**config.mk**
```make
export PLATFORM = ihp-sg13g2
export DESIGN_NAME = uparc_lsu
export DESIGN_NICKNAME = d
export VERILOG_FILES = /design/src/rtl/uparc_lsu_pkg.sv /design/src/rtl/uparc_lsu_align.sv /design/src/rtl/uparc_lsu.sv
export SDC_FILE = /design/constraint.sdc
export NUM_CORES = 1
export LEC_CHECK = 0
export BUFFER_PORTS_ARGS = -buffer_cell sg13g2_buf_4
export CAP_MARGIN = 20
export CORE_MARGIN = 20
export CORE_UTILIZATION = 52
export CTS_BUF_LIST = sg13g2_buf_16
export CTS_CLUSTER_DIAMETER = 100
export DETAILED_ROUTE_END_ITERATION = 10
export GPL_TIMING_DRIVEN = 0
export PLACE_DENSITY = 0.82
export RECOVER_POWER = 100
export SLEW_MARGIN = 25
export SYNTH_ARGS = -nofsm -noshare
export SYNTH_HDL_FRONTEND = slang
export SYNTH_SLANG_ARGS = --single-unit
```
**constraint.sdc**
```tcl
create_clock -name clk -period 3.85 [get_ports clk]
set_input_delay 0.77 -clock clk [delete_from_list [all_inputs] [get_ports clk]]
set_output_delay 0.77 -clock clk [all_outputs]
set_load 0.1 [all_outputs]
```
**src/rtl/uparc_lsu_pkg.sv**
```systemverilog
// uparc_lsu_pkg
// Shared constants for the load/store stage: register/address widths,
// LSU op encodings, bus command encodings, FSM state type and a few
// op-classification helpers used by the top and the align sub-module.
package uparc_lsu_pkg;

  localparam int UPARC_REG_WIDTH    = 32;
  localparam int UPARC_ADDR_WIDTH   = 32;
  localparam int UPARC_LSUOP_WIDTH  = 4;
  localparam int UPARC_BUSCMD_WIDTH = 2;

  localparam logic [UPARC_LSUOP_WIDTH-1:0] UPARC_LSUOP_NONE = 4'd0;
  localparam logic [UPARC_LSUOP_WIDTH-1:0] UPARC_LSUOP_LB   = 4'd1;
  localparam logic [UPARC_LSUOP_WIDTH-1:0] UPARC_LSUOP_LBU  = 4'd2;
  localparam logic [UPARC_LSUOP_WIDTH-1:0] UPARC_LSUOP_LH   = 4'd3;
  localparam logic [UPARC_LSUOP_WIDTH-1:0] UPARC_LSUOP_LHU  = 4'd4;
  localparam logic [UPARC_LSUOP_WIDTH-1:0] UPARC_LSUOP_LW   = 4'd5;
  localparam logic [UPARC_LSUOP_WIDTH-1:0] UPARC_LSUOP_SB   = 4'd6;
  localparam logic [UPARC_LSUOP_WIDTH-1:0] UPARC_LSUOP_SH   = 4'd7;
  localparam logic [UPARC_LSUOP_WIDTH-1:0] UPARC_LSUOP_SW   = 4'd8;

  localparam logic [UPARC_BUSCMD_WIDTH-1:0] UPARC_BUSCMD_IDLE  = 2'd0;
  localparam logic [UPARC_BUSCMD_WIDTH-1:0] UPARC_BUSCMD_READ  = 2'd1;
  localparam logic [UPARC_BUSCMD_WIDTH-1:0] UPARC_BUSCMD_WRITE = 2'd2;

  typedef enum logic {
    ST_IDLE = 1'b0,
    ST_BUS  = 1'b1
  } lsu_state_t;

  function automatic logic lsu_is_load(input logic [UPARC_LSUOP_WIDTH-1:0] op);
    return (op == UPARC_LSUOP_LB) || (op == UPARC_LSUOP_LBU) ||
           (op == UPARC_LSUOP_LH) || (op == UPARC_LSUOP_LHU) ||
           (op == UPARC_LSUOP_LW);
  endfunction

  function automatic logic lsu_is_store(input logic [UPARC_LSUOP_WIDTH-1:0] op);
    return (op == UPARC_LSUOP_SB) || (op == UPARC_LSUOP_SH) ||
           (op == UPARC_LSUOP_SW);
  endfunction

  // Bytes never fault; halves need addr[0]==0; words need addr[1:0]==0.
  function automatic logic lsu_misaligned(input logic [UPARC_LSUOP_WIDTH-1:0] op,
                                          input logic [1:0] lo);
    case (op)
      UPARC_LSUOP_LH, UPARC_LSUOP_LHU, UPARC_LSUOP_SH: return lo[0];
      UPARC_LSUOP_LW, UPARC_LSUOP_SW:                  return |lo;
      default:                                         return 1'b0;
    endcase
  endfunction

endpackage

```
**src/rtl/uparc_lsu_align.sv**
```systemverilog
// uparc_lsu_align
// Purely combinational lane logic for little-endian byte/half/word access.
//   Store side: st_op, st_lane, st_data -> st_be (byte enables, also used for
//               loads), st_rep (store data replicated across lanes).
//   Load side:  ld_op, ld_lane, ld_data -> ld_val (selected lane, sign- or
//               zero-extended; full word for LW and any non-sub-word op).
module uparc_lsu_align
  import uparc_lsu_pkg::*;
(
  input  logic [UPARC_LSUOP_WIDTH-1:0] st_op,
  input  logic [1:0]                   st_lane,
  input  logic [UPARC_REG_WIDTH-1:0]   st_data,
  output logic [3:0]                   st_be,
  output logic [UPARC_REG_WIDTH-1:0]   st_rep,
  input  logic [UPARC_LSUOP_WIDTH-1:0] ld_op,
  input  logic [1:0]                   ld_lane,
  input  logic [UPARC_REG_WIDTH-1:0]   ld_data,
  output logic [UPARC_REG_WIDTH-1:0]   ld_val
);

  logic [7:0]  byte_sel;
  logic [15:0] half_sel;

  always_comb begin
    st_be  = 4'b0000;
    st_rep = st_data;
    case (st_op)
      UPARC_LSUOP_LB, UPARC_LSUOP_LBU, UPARC_LSUOP_SB: begin
        st_be  = 4'b0001 << st_lane;
        st_rep = {4{st_data[7:0]}};
      end
      UPARC_LSUOP_LH, UPARC_LSUOP_LHU, UPARC_LSUOP_SH: begin
        st_be  = st_lane[1] ? 4'b1100 : 4'b0011;
        st_rep = {2{st_data[15:0]}};
      end
      UPARC_LSUOP_LW, UPARC_LSUOP_SW: begin
        st_be  = 4'b1111;
      end
      default: begin
        st_be  = 4'b0000;
      end
    endcase
  end

  always_comb begin
    byte_sel = ld_data[7:0];
    case (ld_lane)
      2'd0: byte_sel = ld_data[7:0];
      2'd1: byte_sel = ld_data[15:8];
      2'd2: byte_sel = ld_data[23:16];
      2'd3: byte_sel = ld_data[31:24];
      default: byte_sel = ld_data[7:0];
    endcase
    half_sel = ld_lane[1] ? ld_data[31:16] : ld_data[15:0];

    ld_val = ld_data;
    case (ld_op)
      UPARC_LSUOP_LB:  ld_val = {{24{byte_sel[7]}}, byte_sel};
      UPARC_LSUOP_LBU: ld_val = {24'd0, byte_sel};
      UPARC_LSUOP_LH:  ld_val = {{16{half_sel[15]}}, half_sel};
      UPARC_LSUOP_LHU: ld_val = {16'd0, half_sel};
      default:         ld_val = ld_data;
    endcase
  end

endmodule

```
**src/rtl/uparc_lsu.sv**
```systemverilog
// uparc_lsu
// Load/store pipeline stage. Takes the ALU result as an effective address
// (memory ops) or pass-through value (NONE), runs one single-beat bus
// transaction per aligned memory op and produces a one-cycle writeback
// strobe carrying either a result or an exception.
//   Upstream:  i_valid, i_ready, i_op, i_addr, i_wdata, i_rd
//   Bus:       b_cmd, b_addr, b_wdata, b_be (registered, held during BUS);
//              b_rdata, b_rdy, b_err (b_err only meaningful with b_rdy)
//   Writeback: o_valid, o_rd, o_result, o_wb_en, o_exc_adel, o_exc_ades,
//              o_exc_bus, o_badvaddr
//
// state | meaning
// ------+---------------------------------------------------------------
// IDLE  | accepting ops; NONE and misaligned ops complete from here
// BUS   | bus transaction outstanding; bus outputs frozen until b_rdy
module uparc_lsu
  import uparc_lsu_pkg::*;
(
  input  logic                          clk,
  input  logic                          rst,
  input  logic                          i_valid,
  output logic                          i_ready,
  input  logic [UPARC_LSUOP_WIDTH-1:0]  i_op,
  input  logic [UPARC_ADDR_WIDTH-1:0]   i_addr,
  input  logic [UPARC_REG_WIDTH-1:0]    i_wdata,
  input  logic [4:0]                    i_rd,
  output logic [UPARC_BUSCMD_WIDTH-1:0] b_cmd,
  output logic [UPARC_ADDR_WIDTH-1:0]   b_addr,
  output logic [UPARC_REG_WIDTH-1:0]    b_wdata,
  output logic [3:0]                    b_be,
  input  logic [UPARC_REG_WIDTH-1:0]    b_rdata,
  input  logic                          b_rdy,
  input  logic                          b_err,
  output logic                          o_valid,
  output logic [4:0]                    o_rd,
  output logic [UPARC_REG_WIDTH-1:0]    o_result,
  output logic                          o_wb_en,
  output logic                          o_exc_adel,
  output logic                          o_exc_ades,
  output logic                          o_exc_bus,
  output logic [UPARC_ADDR_WIDTH-1:0]   o_badvaddr
);

  lsu_state_t                   state_q, state_nxt;
  logic [UPARC_LSUOP_WIDTH-1:0] op_q;
  logic [4:0]                   rd_q;
  logic [UPARC_ADDR_WIDTH-1:0]  vaddr_q;

  logic                         in_load, in_store, in_misal;
  logic                         accept, start_bus, done;
  logic [3:0]                   be_c;
  logic [UPARC_REG_WIDTH-1:0]   rep_c;
  logic [UPARC_REG_WIDTH-1:0]   ld_val;

  assign in_load  = lsu_is_load(i_op);
  assign in_store = lsu_is_store(i_op);
  assign in_misal = lsu_misaligned(i_op, i_addr[1:0]);
  assign i_ready  = (state_q == ST_IDLE);

  // Store side is driven from the incoming op; load side from the op held
  // for the outstanding transaction.
  uparc_lsu_align u_align (
    .st_op   (i_op),
    .st_lane (i_addr[1:0]),
    .st_data (i_wdata),
    .st_be   (be_c),
    .st_rep  (rep_c),
    .ld_op   (op_q),
    .ld_lane (vaddr_q[1:0]),
    .ld_data (b_rdata),
    .ld_val  (ld_val)
  );

  always_ff @(posedge clk or posedge rst) begin
    if (rst) state_q <= ST_IDLE;
    else     state_q <= state_nxt;
  end

  always_comb begin
    state_nxt = state_q;
    accept    = 1'b0;
    start_bus = 1'b0;
    done      = 1'b0;
    case (state_q)
      ST_IDLE: begin
        if (i_valid) begin
          accept = 1'b1;
          if ((in_load || in_store) && !in_misal) begin
            start_bus = 1'b1;
            state_nxt = ST_BUS;
          end
        end
      end
      ST_BUS: begin
        if (b_rdy) begin
          done      = 1'b1;
          state_nxt = ST_IDLE;
        end
      end
      default: state_nxt = ST_IDLE;
    endcase
  end

  always_ff @(posedge clk or posedge rst) begin
    if (rst) begin
      b_cmd   <= UPARC_BUSCMD_IDLE;
      b_addr  <= '0;
      b_wdata <= '0;
      b_be    <= '0;
      op_q    <= UPARC_LSUOP_NONE;
      rd_q    <= '0;
      vaddr_q <= '0;
    end else if (start_bus) begin
      b_cmd   <= in_store ? UPARC_BUSCMD_WRITE : UPARC_BUSCMD_READ;
      b_addr  <= {i_addr[UPARC_ADDR_WIDTH-1:2], 2'b00};
      b_wdata <= in_store ? rep_c : '0;
      b_be    <= be_c;
      op_q    <= i_op;
      rd_q    <= i_rd;
      vaddr_q <= i_addr;
    end else if (done) begin
      b_cmd   <= UPARC_BUSCMD_IDLE;
    end
  end

  // Writeback outputs are pulses: everything falls back to zero unless a
  // completion is being reported this cycle.
  always_ff @(posedge clk or posedge rst) begin
    if (rst) begin
      o_valid    <= 1'b0;
      o_rd       <= '0;
      o_result   <= '0;
      o_wb_en    <= 1'b0;
      o_exc_adel <= 1'b0;
      o_exc_ades <= 1'b0;
      o_exc_bus  <= 1'b0;
      o_badvaddr <= '0;
    end else begin
      o_valid    <= 1'b0;
      o_rd       <= '0;
      o_result   <= '0;
      o_wb_en    <= 1'b0;
      o_exc_adel <= 1'b0;
      o_exc_ades <= 1'b0;
      o_exc_bus  <= 1'b0;
      o_badvaddr <= '0;
      if (accept && !start_bus) begin
        o_valid <= 1'b1;
        o_rd    <= i_rd;
        if (in_misal) begin
          o_exc_adel <= in_load;
          o_exc_ades <= in_store;
          o_badvaddr <= i_addr;
        end else begin
          o_result <= i_addr;
          o_wb_en  <= (i_rd != 5'd0);
        end
      end else if (done) begin
        o_valid <= 1'b1;
        o_rd    <= rd_q;
        if (b_err) begin
          o_exc_bus  <= 1'b1;
          o_badvaddr <= vaddr_q;
        end else if (lsu_is_load(op_q)) begin
          o_result <= ld_val;
          o_wb_en  <= (rd_q != 5'd0);
        end
      end
    end
  end

endmodule

```
Yosys cells after proc, flatten, opt, wreduce, memory -nomap -nowiden

Index checks and enable logic that the tools add are counted.

Bits in writable memories: 0
Register bits after elaboration: 184
Memories kept: 0
Input port bits: 110
Bits in latches: 0
Output and inout port bits: 145
Memory bits (read-only): 0
Logic and storage cells: 102

Equal/unequal tests: 16
Muxes and demuxes: 45
Reduce and logical (&&, ||, !) cells: 23
$mul: 0
Bitwise logic cells: 1
Shift-type cells: 1
Divide/modulo/power cells: 0
Magnitude comparators: 0
Add/subtract/negate cells: 0

Operator list:

| kind                                                               | count |
|---|---|
| 32-bit 2-to-1 mux                                                  | 10 |
| 32-bit one-hot mux with 4 select lines                             | 1 |
| 32-bit one-hot mux with 2 select lines                             | 1 |
| 8-bit one-hot mux with 4 select lines                              | 1 |
| 4-bit by 3-bit == test with 1-bit output (second input constant)   | 6 |
| 1-bit 2-to-1 mux                                                   | 22 |
| 4-bit by 2-bit == test with 1-bit output (second input constant)   | 4 |
| 16-bit 2-to-1 mux                                                  | 1 |
| 4-bit one-hot mux with 3 select lines                              | 1 |
| 1-bit logical OR                                                   | 11 |
| 5-bit 2-to-1 mux                                                   | 2 |
| 5-bit nonzero test                                                 | 2 |
| 4-bit by 1-bit == test with 1-bit output (second input constant)   | 2 |
| 2-bit 2-to-1 mux                                                   | 3 |
| 3-bit OR reduction                                                 | 2 |
| 2-bit == test (second input constant)                              | 2 |
| 4-bit == test (second input constant)                              | 1 |
| 4-bit 2-to-1 mux                                                   | 1 |
| 1-bit one-hot mux with 2 select lines                              | 2 |
| 2-bit OR reduction                                                 | 2 |
| 1-bit by 2-bit << shifter with 4-bit output (first input constant) | 1 |
| 2-bit by 1-bit == test with 1-bit output (second input constant)   | 1 |
| 1-bit logical AND                                                  | 2 |
| 1-bit zero test                                                    | 2 |
| 3 further kinds                                                    | 3 |

Logic depth before layout (Yosys ltp)

Gate-level depths: netlist of run 1.

Depth in word-level cells: 13
Depth in mapped cells: 9
Depth with buffers taken out: 5

Hierarchy

A second synthesis of run 1 with hierarchy kept.

Cell total of the unflattened synthesis: 776
Area total of the unflattened synthesis: 13932.8 um^2

Modules (own cells, without submodules):

| module          | seq. area each (um^2) | times used | area an instance (um^2) | cells each |
|---|---|---|---|---|
| uparc_lsu       | 7544.3                | 1          | 11607.3                 | 554 |
| uparc_lsu_align | 0.0                   | 1          | 2325.5                  | 222 |

Worst setup path before layout of run 1

No wires, ideal clock.

Path kind: input port to flip-flop
Start point: input i_op[2]
End point: register vaddr_q[2]
Required time: 3.726 ns
Stages: 9
Arrival: 1.666 ns
Setup time: 0.124 ns
Path buffers: 5
Slack: 2.060 ns
Path through: buf_8 nor3_2 xnor2_1 buf_8 or2_2 buf_8 buf_16 buf_16 mux2_1

Word-level cells in the longest chain between the ends: 10
Elaborated cells on any way between the ends: 23
Classes of those cells: eq/ne: 8; mux: 4; reduce/logical: 11

RTL lines:

| what                                                                             | RTL line         | source |
|---|---|---|
| from (decl)                                                                      | uparc_lsu.sv:23  | `input logic [UPARC_LSUOP_WIDTH-1:0] i_op,` |
| branches (longest 6 deep; another with 4-bit by 2-bit == test with 1-bit output) | -                |  |
| 1-bit logical AND *                                                              | uparc_lsu.sv:88  | `if ((in_load \|\| in_store) && !in_misal) begin` |
| 1-bit 2-to-1 mux *                                                               | uparc_lsu.sv:88  |  |
| 1-bit 2-to-1 mux *                                                               | uparc_lsu.sv:86  | `if (i_valid) begin` |
| 1-bit 2-to-1 mux *                                                               | uparc_lsu.sv:84  | `case (state_q)` |
| to (signal assigned)                                                             | uparc_lsu.sv:120 | `vaddr_q <= i_addr;` |
| to (decl)                                                                        | uparc_lsu.sv:47  | `logic [UPARC_ADDR_WIDTH-1:0] vaddr_q;` |

Every way passes the cells marked *.
A chain may end at the register's enable or synchronous reset.

Final worst setup path of run 1

Start point: input i_op[2]
End point: register vaddr_q[0]

Same word-level chain as after synthesis.

==> results.toml, run 1 <==
[global_routing]
busiest_layer = "Metal2"
grt_use_total_pct = 13.4
grt_overflow_total = 0
metal3_usage_pct = 20.6
antenna_found_initial = 0
grt_pass1_vias = 7350
grt_start_max_net_pins = 17
grt_pass1_wl_mm = 61.0
metal4_usage_pct = 0.644
grt.metal2_usage_pct = 33.8

[floorplanning]
fp.dieH_um = 202
coreArea_um2 = 25800
die-area_um2 = 41000
rows = 42
tap_cells = 0
pin_count = 255
die_w_um = 202
start_util_pct = 53.3

[setup_path]
worstSetupPathType = "input pin to register"
required_ns = 4.01
start_kind = "input pin"
r2r_setup_slack_ns = 1.98
reg2reg_to = "b_wdata[13]$_DFFE_PP0P_"
reg2regPathDepth = 10
reg2reg_from = "state_q$_DFF_PP0_"
crit_arrival_ns = 3.28
crit_fanout = 8
worstSetupEndpointType = "register"

[placed_design]
placed_area_um2 = 17900
gp_congestion = 0.644
placed_cells = 1080
place_worst_setup_slack_ns = 0.968
port_buffers = 247
hpwl_mm = 31.0

[timing]
rsz0062_at_grt = "false"
fin_ws_ns = 0.722
setup_tns_ns = 0
setup_violations = 0
fin_crit_sh_pct = 81.3
relSlewSlack_pct = 80.8
min_period_ns = 3.13
hold_viol = 0
worst_slew_pin_slew_ns = 0.481
clock_skew_ns = 0.0220
max_freq_mhz = 320
drv_fanout = 1
slew_viol_final = 0

[cts]
clock_path_buffers = 3
cts.clk_slew.worst_paths_ns = 0.02
numCtsBuffers = 49
ctsRootBufferMaster = "buf_16"
holdBufCountCts = 0
post-cts-setup-buffers = 0
cts_sinks = 154
insertion_delay_ns = 0.30
ctsHtreeMaxLevel = 5
cts_resized = 0
tritoncts = "built"

[route]
detail_route.wl_per_cell_um = 37.0
wl_mm = 42.0
ant_nets = 0
drtIter0Drc = 470
vias = 7483
drt-pass1-iter-count = 5
route.detailed.vias_per_inst = 6.59
drc = 0

[finish]
finalNetCount = 1241
drive_gt1_share_pct = 15.6
postLayoutCellArea_um2 = 18800
finalNonFillerCells = 1135
n_antenna_cell = 0
syn_to_final_growth_pct = 37.3
nFillCells = 1103
regArea_um2 = 7540
multiInputGateArea_um2 = 4930

[pwr]
comb_power_share_pct = 23.9
switchingPower_mw = 2.03
power_frac_seq_pct = 38.7
p_int_mw = 4.74
power_leakage_nw = 606
powerDensity_nw_per_um2 = 359
ir_worst_vdd_mv = 4.23
clockPowerShare_pct = 37.4
switching_share_pct = 30.0
totalPowerFinal_mw = 6.77

[worst_hold_path]
hold_end = "o_badvaddr[24]$_DFF_PP0_"
hold_path_class = "register to register"
hold_start = "vaddr_q[24]$_DFFE_PP0P_"
hold_depth = 2

[synthesis]
ys_types = 34
synth_top_area_cell = "dfrbpq_1"
synth_top_flop_cell = "dfrbpq_1"
synth_area_leaders = "dfrbpq_1 55%, o21ai_1 7.9%, mux2_1 7.1%"
synth_area_um2 = 13700
synth-seq-cells = 154
ys_warn_count = 1
synthCells = 756
ys_seq_area_share_pct = 55.0
syn_area_per_cell_um2 = 18.2
synth_top_area_share_pct = 55.0

[run_status]
violations = "max-fanout violations"
status = "finished with violations"

[run]
maxCapViolations = 0
## registers in the layout, indices dropped and copies added, names as in the netlist
signal      cells
o_rd            5
b_cmd           2
o_wb_en         1
o_exc_adel      1
o_badvaddr     32
o_result       32
o_exc_ades      1
vaddr_q        32
op_q            4
rd_q            5
o_exc_bus       1
o_valid         1
b_wdata        32
state_q         1
b_be            4
## final cells by class
| type | count | area share, % |
|---|---|---|
| inverter | 54 | 1.56 |
| clock inverter | 6 | 0.173 |
| clock buffer | 49 | 11.8 |
| sequential | 154 | 40.0 |
| buffer | 70 | 3.79 |
| timing repair buffer | 323 | 16.4 |
| tie | 2 | 0.0770 |
| multi-input combinational | 477 | 26.2 |
## through the flow
stage,utilization [%],hold WS (ns)
2_1_floorplan,-,0.301
6_report,73.1,0.291
5_1_grt,73.1,0.299
3_3_place_gp,67.2,0.283
3_5_place_dp,69.4,0.287
4_1_cts,78.1,0.292
## power by group through the flow
stage,clock [mW],combinational [mW],sequential (mW)
after floorplan,0,0.451,3.40
after global placement,0,1.71,2.65
after detailed placement,0,1.77,2.63
after CTS,2.53,1.79,2.63
after global routing,2.60,1.69,2.64
final,2.53,1.62,2.62
## layout by cell type (no fill, tap or decap)
cell type	netlist	layout
buf_1	25	262
dfrbpq_1	154	154
o21ai_1	119	119
buf_4	11	105
nand2_1	67	67
inv_1	54	60
mux2_1	54	54
buf_16	2	50
a21oi_1	43	43
a22oi_1	31	31
and2_1	30	30
nor2_1	25	25
a21o_1	21	21
buf_2	17	15
nor3_1	13	14
a221oi_1	14	14
nor2b_1	12	12
nand2b_1	9	9
nand3_1	9	9
nand3b_1	8	8
or2_1	7	7
buf_8	15	5
dlygate4sd2_1	0	4
nor4_1	4	4
nand4_1	2	2
tielo	1	2
xnor2_1	1	1
dlygate4sd3_1	0	1
or2_2	1	1
or3_1	1	1
and4_1	1	1
xor2_1	1	1
and3_1	1	1
nor2b_2	1	1
or4_1	1	1
## cell families (layout without fill, tap and decap cells)
group,Yosys count,in the layout,synth area share [%]
other cells,1,2,0.0529
compound gates,228,228,16.6
mux,54,54,7.14
simple gates,193,193,12.1
xor+xnor,2,2,0.212
buf+inv,124,502,8.99
flops,154,154,55.0
## routing by layer
layer | part of all wire [%] | vias up | wire length [um]
Metal5 | 0.024 | - | 10
Metal4 | 6.1 | 4 | 2570
Metal3 | 44 | 359 | 18500
Metal2 | 50 | 3635 | 21000
Metal1 | - | 3485 | -
## worst max path at each step
| stage | startpoint | to | depth (start not counted) |
|---|---|---|---|
| after floorplan | rst | b_be[0]$_DFFE_PP0P_ | 1 |
| after global placement | rst | vaddr_q[2]$_DFFE_PP0P_ | 2 |
| after detailed placement | i_op[2] | vaddr_q[3]$_DFFE_PP0P_ | 13 |
| after CTS | i_op[2] | vaddr_q[0]$_DFFE_PP0P_ | 13 |
| after global routing | i_op[2] | vaddr_q[0]$_DFFE_PP0P_ | 13 |
| final | i_op[2] | vaddr_q[0]$_DFFE_PP0P_ | 13 |
## worst max-delay path, cell delays in order
cell           delay (ns)
buf_1                0.08
buf_1                0.14
nor3_1               0.31
xnor2_1              0.15
dlygate4sd3_1        0.43
buf_1                0.21
or2_2                0.16
buf_8                0.08
buf_16               0.06
buf_1                0.21
buf_1                0.20
buf_1                0.26
mux2_1               0.22
## Yosys cell counts (all sizes together), types with 13 or more instances
| master | count |
|---|---|
| buf | 70 |
| mux2 | 54 |
| a21o | 21 |
| nor2b | 13 |
| inv | 54 |
| and2 | 30 |
| o21ai | 119 |
| a22oi | 31 |
| a21oi | 43 |
| dfrbpq | 154 |
| nand2 | 67 |
| nor2 | 25 |
| a221oi | 14 |
| nor3 | 14 |
No activity file was read; power rests on OpenSTA's default activity.
==> run 2, diff against run 1 <==
clock period = 3 ns   (was 3.85 ns; I/O delays follow)
==> run 2 against run 1 <==
Effect of this change:
- the flow still finishes with violations (max-fanout violations)
- clock skew down 0.011 ns
- power up 28%
- cell count about the same
- highest routed layer unchanged
- global-route usage down 0.18 points
- clock power up 27%
- via count down 0.11%
==> results.toml, run 2 (synthesis results as in run 1) <==
[run_status]
status = "finished with violations"
violations = "max-fanout violations"

[global_routing]
grt_overflow_total = 0
grt_use_total_pct = 13.2
busiest_layer = "Metal2"
grt_pass1_vias = 7419
grt.metal2_usage_pct = 32.0
metal4_usage_pct = 1.07
antenna_found_initial = 0
grt_start_max_net_pins = 17
grt_pass1_wl_mm = 60.3
metal3_usage_pct = 20.7

[timing]
drv_fanout = 1
min_period_ns = 2.61
clock_skew_ns = 0.0107
worst_slew_pin_slew_ns = 0.482
hold_ws_ns = 0.285
relSlewSlack_pct = 80.8
slew_viol_final = 0
fin_crit_sh_pct = 87.0
setup_tns_ns = 0
fin_ws_ns = 0.390
hold_viol = 0
rsz0062_at_grt = "false"
setup_violations = 0
max_freq_mhz = 383

[pwr]
ir_worst_vdd_mv = 4.56
totalPowerFinal_mw = 8.64
powerDensity_nw_per_um2 = 458
power_leakage_nw = 605

[placed_design]
hpwl_mm = 31.1
placed_area_um2 = 17900
placed_cells = 1081
gp_congestion = 0.644
port_buffers = 247
place_worst_setup_slack_ns = 0.260

[setup_path]
worstSetupPathType = "input pin to register"
crit_fanout = 8
required_ns = 3.17
crit_start = "i_op[2]"
cp_common_cell = "buf_1"
crit_arrival_ns = 2.78
crit_path_cell_trace = "buf_1, buf_1, nor3_1, xnor2_1, buf_8, buf_1, or2_2, buf_8, buf_16, buf_1, buf_16, buf_1, mux2_1"
worstSetupEndpointType = "register"
start_kind = "input pin"
cpPeakStageDelay_ns = 0.31
crit_slowest_cell = "nor3_1"
reg2reg_from = "state_q$_DFF_PP0_"

[worst_hold_path]
hold_path_class = "register to register"
hold_start = "b_be[3]$_DFFE_PP0P_"

[finish]
final_cell_mix = "263 x buf_1, 154 x dfrbpq_1, 119 x o21ai_1, 105 x buf_4, 67 x nand2_1"
finalNetCount = 1242
syn_to_final_growth_pct = 37.5
n_antenna_cell = 0
drive_gt1_share_pct = 15.8
postLayoutCellArea_um2 = 18900
final_common_cell = "buf_1"
finalNonFillerCells = 1136
nFillCells = 1103
postLayoutCoreUtil_pct = 73.3

[cts]
ctsHtreeMaxLevel = 5
cts.clk_slew.worst_paths_ns = 0.02
clock_path_buffers = 3
insertion_delay_ns = 0.29
tritoncts = "built"
cts_sinks = 154
cts_resized = 0
ctsRootBufferMaster = "buf_16"
numCtsBuffers = 49
post-cts-setup-buffers = 0
holdBufCountCts = 0

[route]
detail_route.wl_per_cell_um = 36.2
drtIter0Drc = 539
ant_nets = 0
drt-pass1-iter-count = 5
vias = 7475
route.detailed.vias_per_inst = 6.58
wl_mm = 41.1
drc = 0

[floorplanning]
die-area_um2 = 41000
rows = 42
coreArea_um2 = 25800
die_w_um = 202
pin_count = 255
tap_cells = 0
start_util_pct = 53.3
fp.dieH_um = 202

[run]
maxCapViolations = 0
## run 2: changes by cell type in the layout (fill, tap and decap cells not counted)
cell / delta
buf_1: +1
buf_16: +1
buf_2: +1
dlygate4sd2_1: -1
dlygate4sd3_1: -1
## run 2: path summary, 6_finish.rpt
path	to	slack, ns	cells past startpoint
min in group asynchronous	vaddr_q[22]$_DFFE_PP0P_	1.03	4
worst min register to register	b_be[3]$_DFFE_PP0P_	0.29	2
worst min-delay path	b_be[3]$_DFFE_PP0P_	0.29	2
worst max register to register	b_wdata[13]$_DFFE_PP0P_	1.17	10
max in group asynchronous	b_wdata[24]$_DFFE_PP0P_	1.25	7
worst max-delay path	vaddr_q[3]$_DFFE_PP0P_	0.39	13
## run 2: worst max-delay path, delay by kind of cell
kind / cells / cell delay, ns
buffers and inverters: 9 / 1.30
and+or+nand+nor: 2 / 0.47
muxes: 1 / 0.22
xor gates and xnor gates: 1 / 0.19
## run 2: layer usage
layer | wire length (um) | vias to the layer above
Metal1 | - | 3489
Metal2 | 19700 | 3565
Metal3 | 18400 | 398
Metal4 | 2520 | 23
Metal5 | 437 | -
## run 2: power by group
| group | total (mW) | internal (mW) | switching (mW) |
|---|---|---|---|
| sequential | 3.36 | 3.23 | 0.128 |
| combinational | 2.07 | 0.488 | 1.58 |
| clock | 3.22 | 2.37 | 0.846 |
## run 2: cell type report
class	count	area, um^2	area share (%)
inverter	54	294	1.56
sequential	154	7540	40.0
timing repair buffer	324	3090	16.4
tie	2	14.5	0.0769
multi-input combinational	477	4930	26.1
clock buffer	49	2220	11.8
buffer	70	738	3.91
clock inverter	6	32.7	0.173
==> run 3, diff against run 2 <==
BUFFER_PORTS_ARGS = not set   (was -buffer_cell sg13g2_buf_4)
CORE_UTILIZATION = 60   (was 52)
DONT_BUFFER_PORTS = 1   (was not set)
PLACE_DENSITY = 0.79   (was 0.82)
==> run 3 against run 2 <==
Effect of this change:
- the flow still finishes with violations (max-fanout violations)
- global-route usage is 0.19 points lower
- wire length shrank 12%
- final area down 14%
- non-clock buffer count down 245
- sequential power grew 32%
- die area decreased by 11%
- clock skew fell by 0.00063 ns
- sequential cell count did not move
- register-to-register slack better by 0.05 ns
- count of clock-buffer cells in the layout is the same
- critical endpoint is now vaddr_q[1]$_DFFE_PP0P_
==> results.toml, run 3 (synthesis results as in run 1) <==
[route]
wl_mm = 36.0
vias = 6480
drc = 0
detail_route.wl_per_cell_um = 40.4
wl_metal3_mm = 15.6
dr.max_layer_used = "Metal5"
wirelength_metal2_mm = 17.8
route.detailed.vias_per_inst = 7.27
ant_nets = 0
wl_metal4_mm = 2.52
drt-pass1-iter-count = 5
drtIter0Drc = 650

[cts]
holdBufCountCts = 0
cts_sinks = 154
tritoncts = "built"
numCtsBuffers = 49
cts.clk_slew.worst_paths_ns = 0.02
ctsRootBufferMaster = "buf_16"
cts_resized = 0
post-cts-setup-buffers = 0
ctsHtreeMaxLevel = 5
clock_path_buffers = 3
insertion_delay_ns = 0.29

[pwr]
ir_worst_vdd_mv = 4.05
powerDensity_nw_per_um2 = 515
totalPowerFinal_mw = 8.40
power_leakage_nw = 519

[setup_path]
crit_fanout = 8
critPathBufInv = 9
crit_path_cell_trace = "buf_8, buf_1, nor3_1, xnor2_1, buf_8, buf_1, or2_2, buf_8, buf_1, buf_1, buf_16, buf_1, mux2_1"
crit_arrival_ns = 2.75
start_kind = "input pin"
required_ns = 3.16
cp_common_cell = "buf_1"
cpPeakStageDelay_ns = 0.29
crit_slowest_cell = "nor3_1"
worstSetupPathType = "input pin to register"
worstSetupEndpointType = "register"
crit_family = "buffers and inverters"

[timing]
rsz0062_at_grt = "false"
slew_viol_final = 0
min_period_ns = 2.59
clock_skew_ns = 0.0101
hold_viol = 0
fin_crit_sh_pct = 86.3
drv_fanout = 1
setup_tns_ns = 0
worst_slew_pin_slew_ns = 0.487
setup_violations = 0
max_freq_mhz = 386
relSlewSlack_pct = 80.6

[global_routing]
grt_pass1_vias = 6194
grt_use_total_pct = 13.0
grt_pass1_wl_mm = 52.0
grt_start_max_net_pins = 17
grt_overflow_total = 0
antenna_found_initial = 0

[finish]
postLayoutCoreUtil_pct = 73.4
syn_to_final_growth_pct = 18.9
drive_gt1_share_pct = 8.42
final_cell_mix = "154 x dfrbpq_1, 122 x buf_1, 119 x o21ai_1, 67 x nand2_1, 60 x inv_1"
n_antenna_cell = 0
finalNetCount = 997
final_common_cell = "dfrbpq_1"
nFillCells = 877
finalNonFillerCells = 891

[floorplanning]
fp.dieH_um = 191
coreArea_um2 = 22200
die-area_um2 = 36600
tap_cells = 0
pin_count = 255
start_util_pct = 61.8
rows = 39
die_w_um = 191

[placed_design]
port_buffers = 0
gp_congestion = 0.625
placed_cells = 836
hpwl_mm = 28.5

[run_status]
status = "finished with violations"
violations = "max-fanout violations"

[worst_hold_path]
hold_path_class = "register to register"

[run]
maxCapViolations = 0
==> run 3: cell types whose count changed in the layout (fill, tap and decap cells not counted) <==
cell    delta
buf_1    -141
buf_16     -1
buf_2      -2
buf_4    -101
==> run 3: final timing paths <==
check / endpoint / from / cells past startpoint / slack [ns]
hold reg to reg: o_rd[3]$_DFF_PP0_ / rd_q[3]$_DFFE_PP0P_ / 2 / 0.34
hold / removal: o_rd[3]$_DFF_PP0_ / rd_q[3]$_DFFE_PP0P_ / 2 / 0.34
min in group asynchronous: o_exc_ades$_DFF_PP0_ / rst / 3 / 0.78
max in group asynchronous: o_result[24]$_DFF_PP0_ / rst / 5 / 1.57
setup reg to reg: vaddr_q[31]$_DFFE_PP0P_ / state_q$_DFF_PP0_ / 9 / 1.22
setup / recovery: vaddr_q[1]$_DFFE_PP0P_ / i_op[2] / 13 / 0.41
==> run 3: cell type report <==
cell class / count / area, um^2 / share of cell area [%]
plain buffers: 70 / 704 / 4.31
clock buffers: 49 / 2220 / 13.6
clock inverters: 6 / 32.7 / 0.200
inverters: 54 / 294 / 1.80
multi-input cells: 477 / 4930 / 30.2
flip-flops and latches: 154 / 7540 / 46.2
tie cells: 2 / 14.5 / 0.0889
repair buffers: 79 / 573 / 3.51
==> run 3: layer usage <==
layer   GRT usage, %  vias up
Metal1             -     2990
Metal4         0.863       10
Metal2          33.5     3087
Metal5             0        -
Metal3          19.5      393
==> run 3: power by group <==
group          internal (mW)  switching (mW)
combinational          0.340           0.428
clock                   2.37           0.840
sequential              3.23            1.19
==> run 3: worst reg2reg max path: cells and delay by family, from the launching register on <==
family	cells	stage delay, ns
flip-flops	1	0.20
AO/OA/AOI/OAI	2	0.18
buffers and inverters	4	0.86
multiplexers	1	0.22
AND/OR/NAND/NOR	2	0.19
==> run 3: per-stage QoR <==
step | worst slack [ns] | hold slack [ns] | cell area (um^2)
floorplan | 0.855 | 0.301 | 13700
global placement | 0.466 | 0.313 | 13700
detailed placement | 0.308 | 0.324 | 14300
CTS | 0.646 | 0.317 | 16600
global route | 0.280 | 0.346 | 16300
finish | 0.412 | 0.337 | 16300
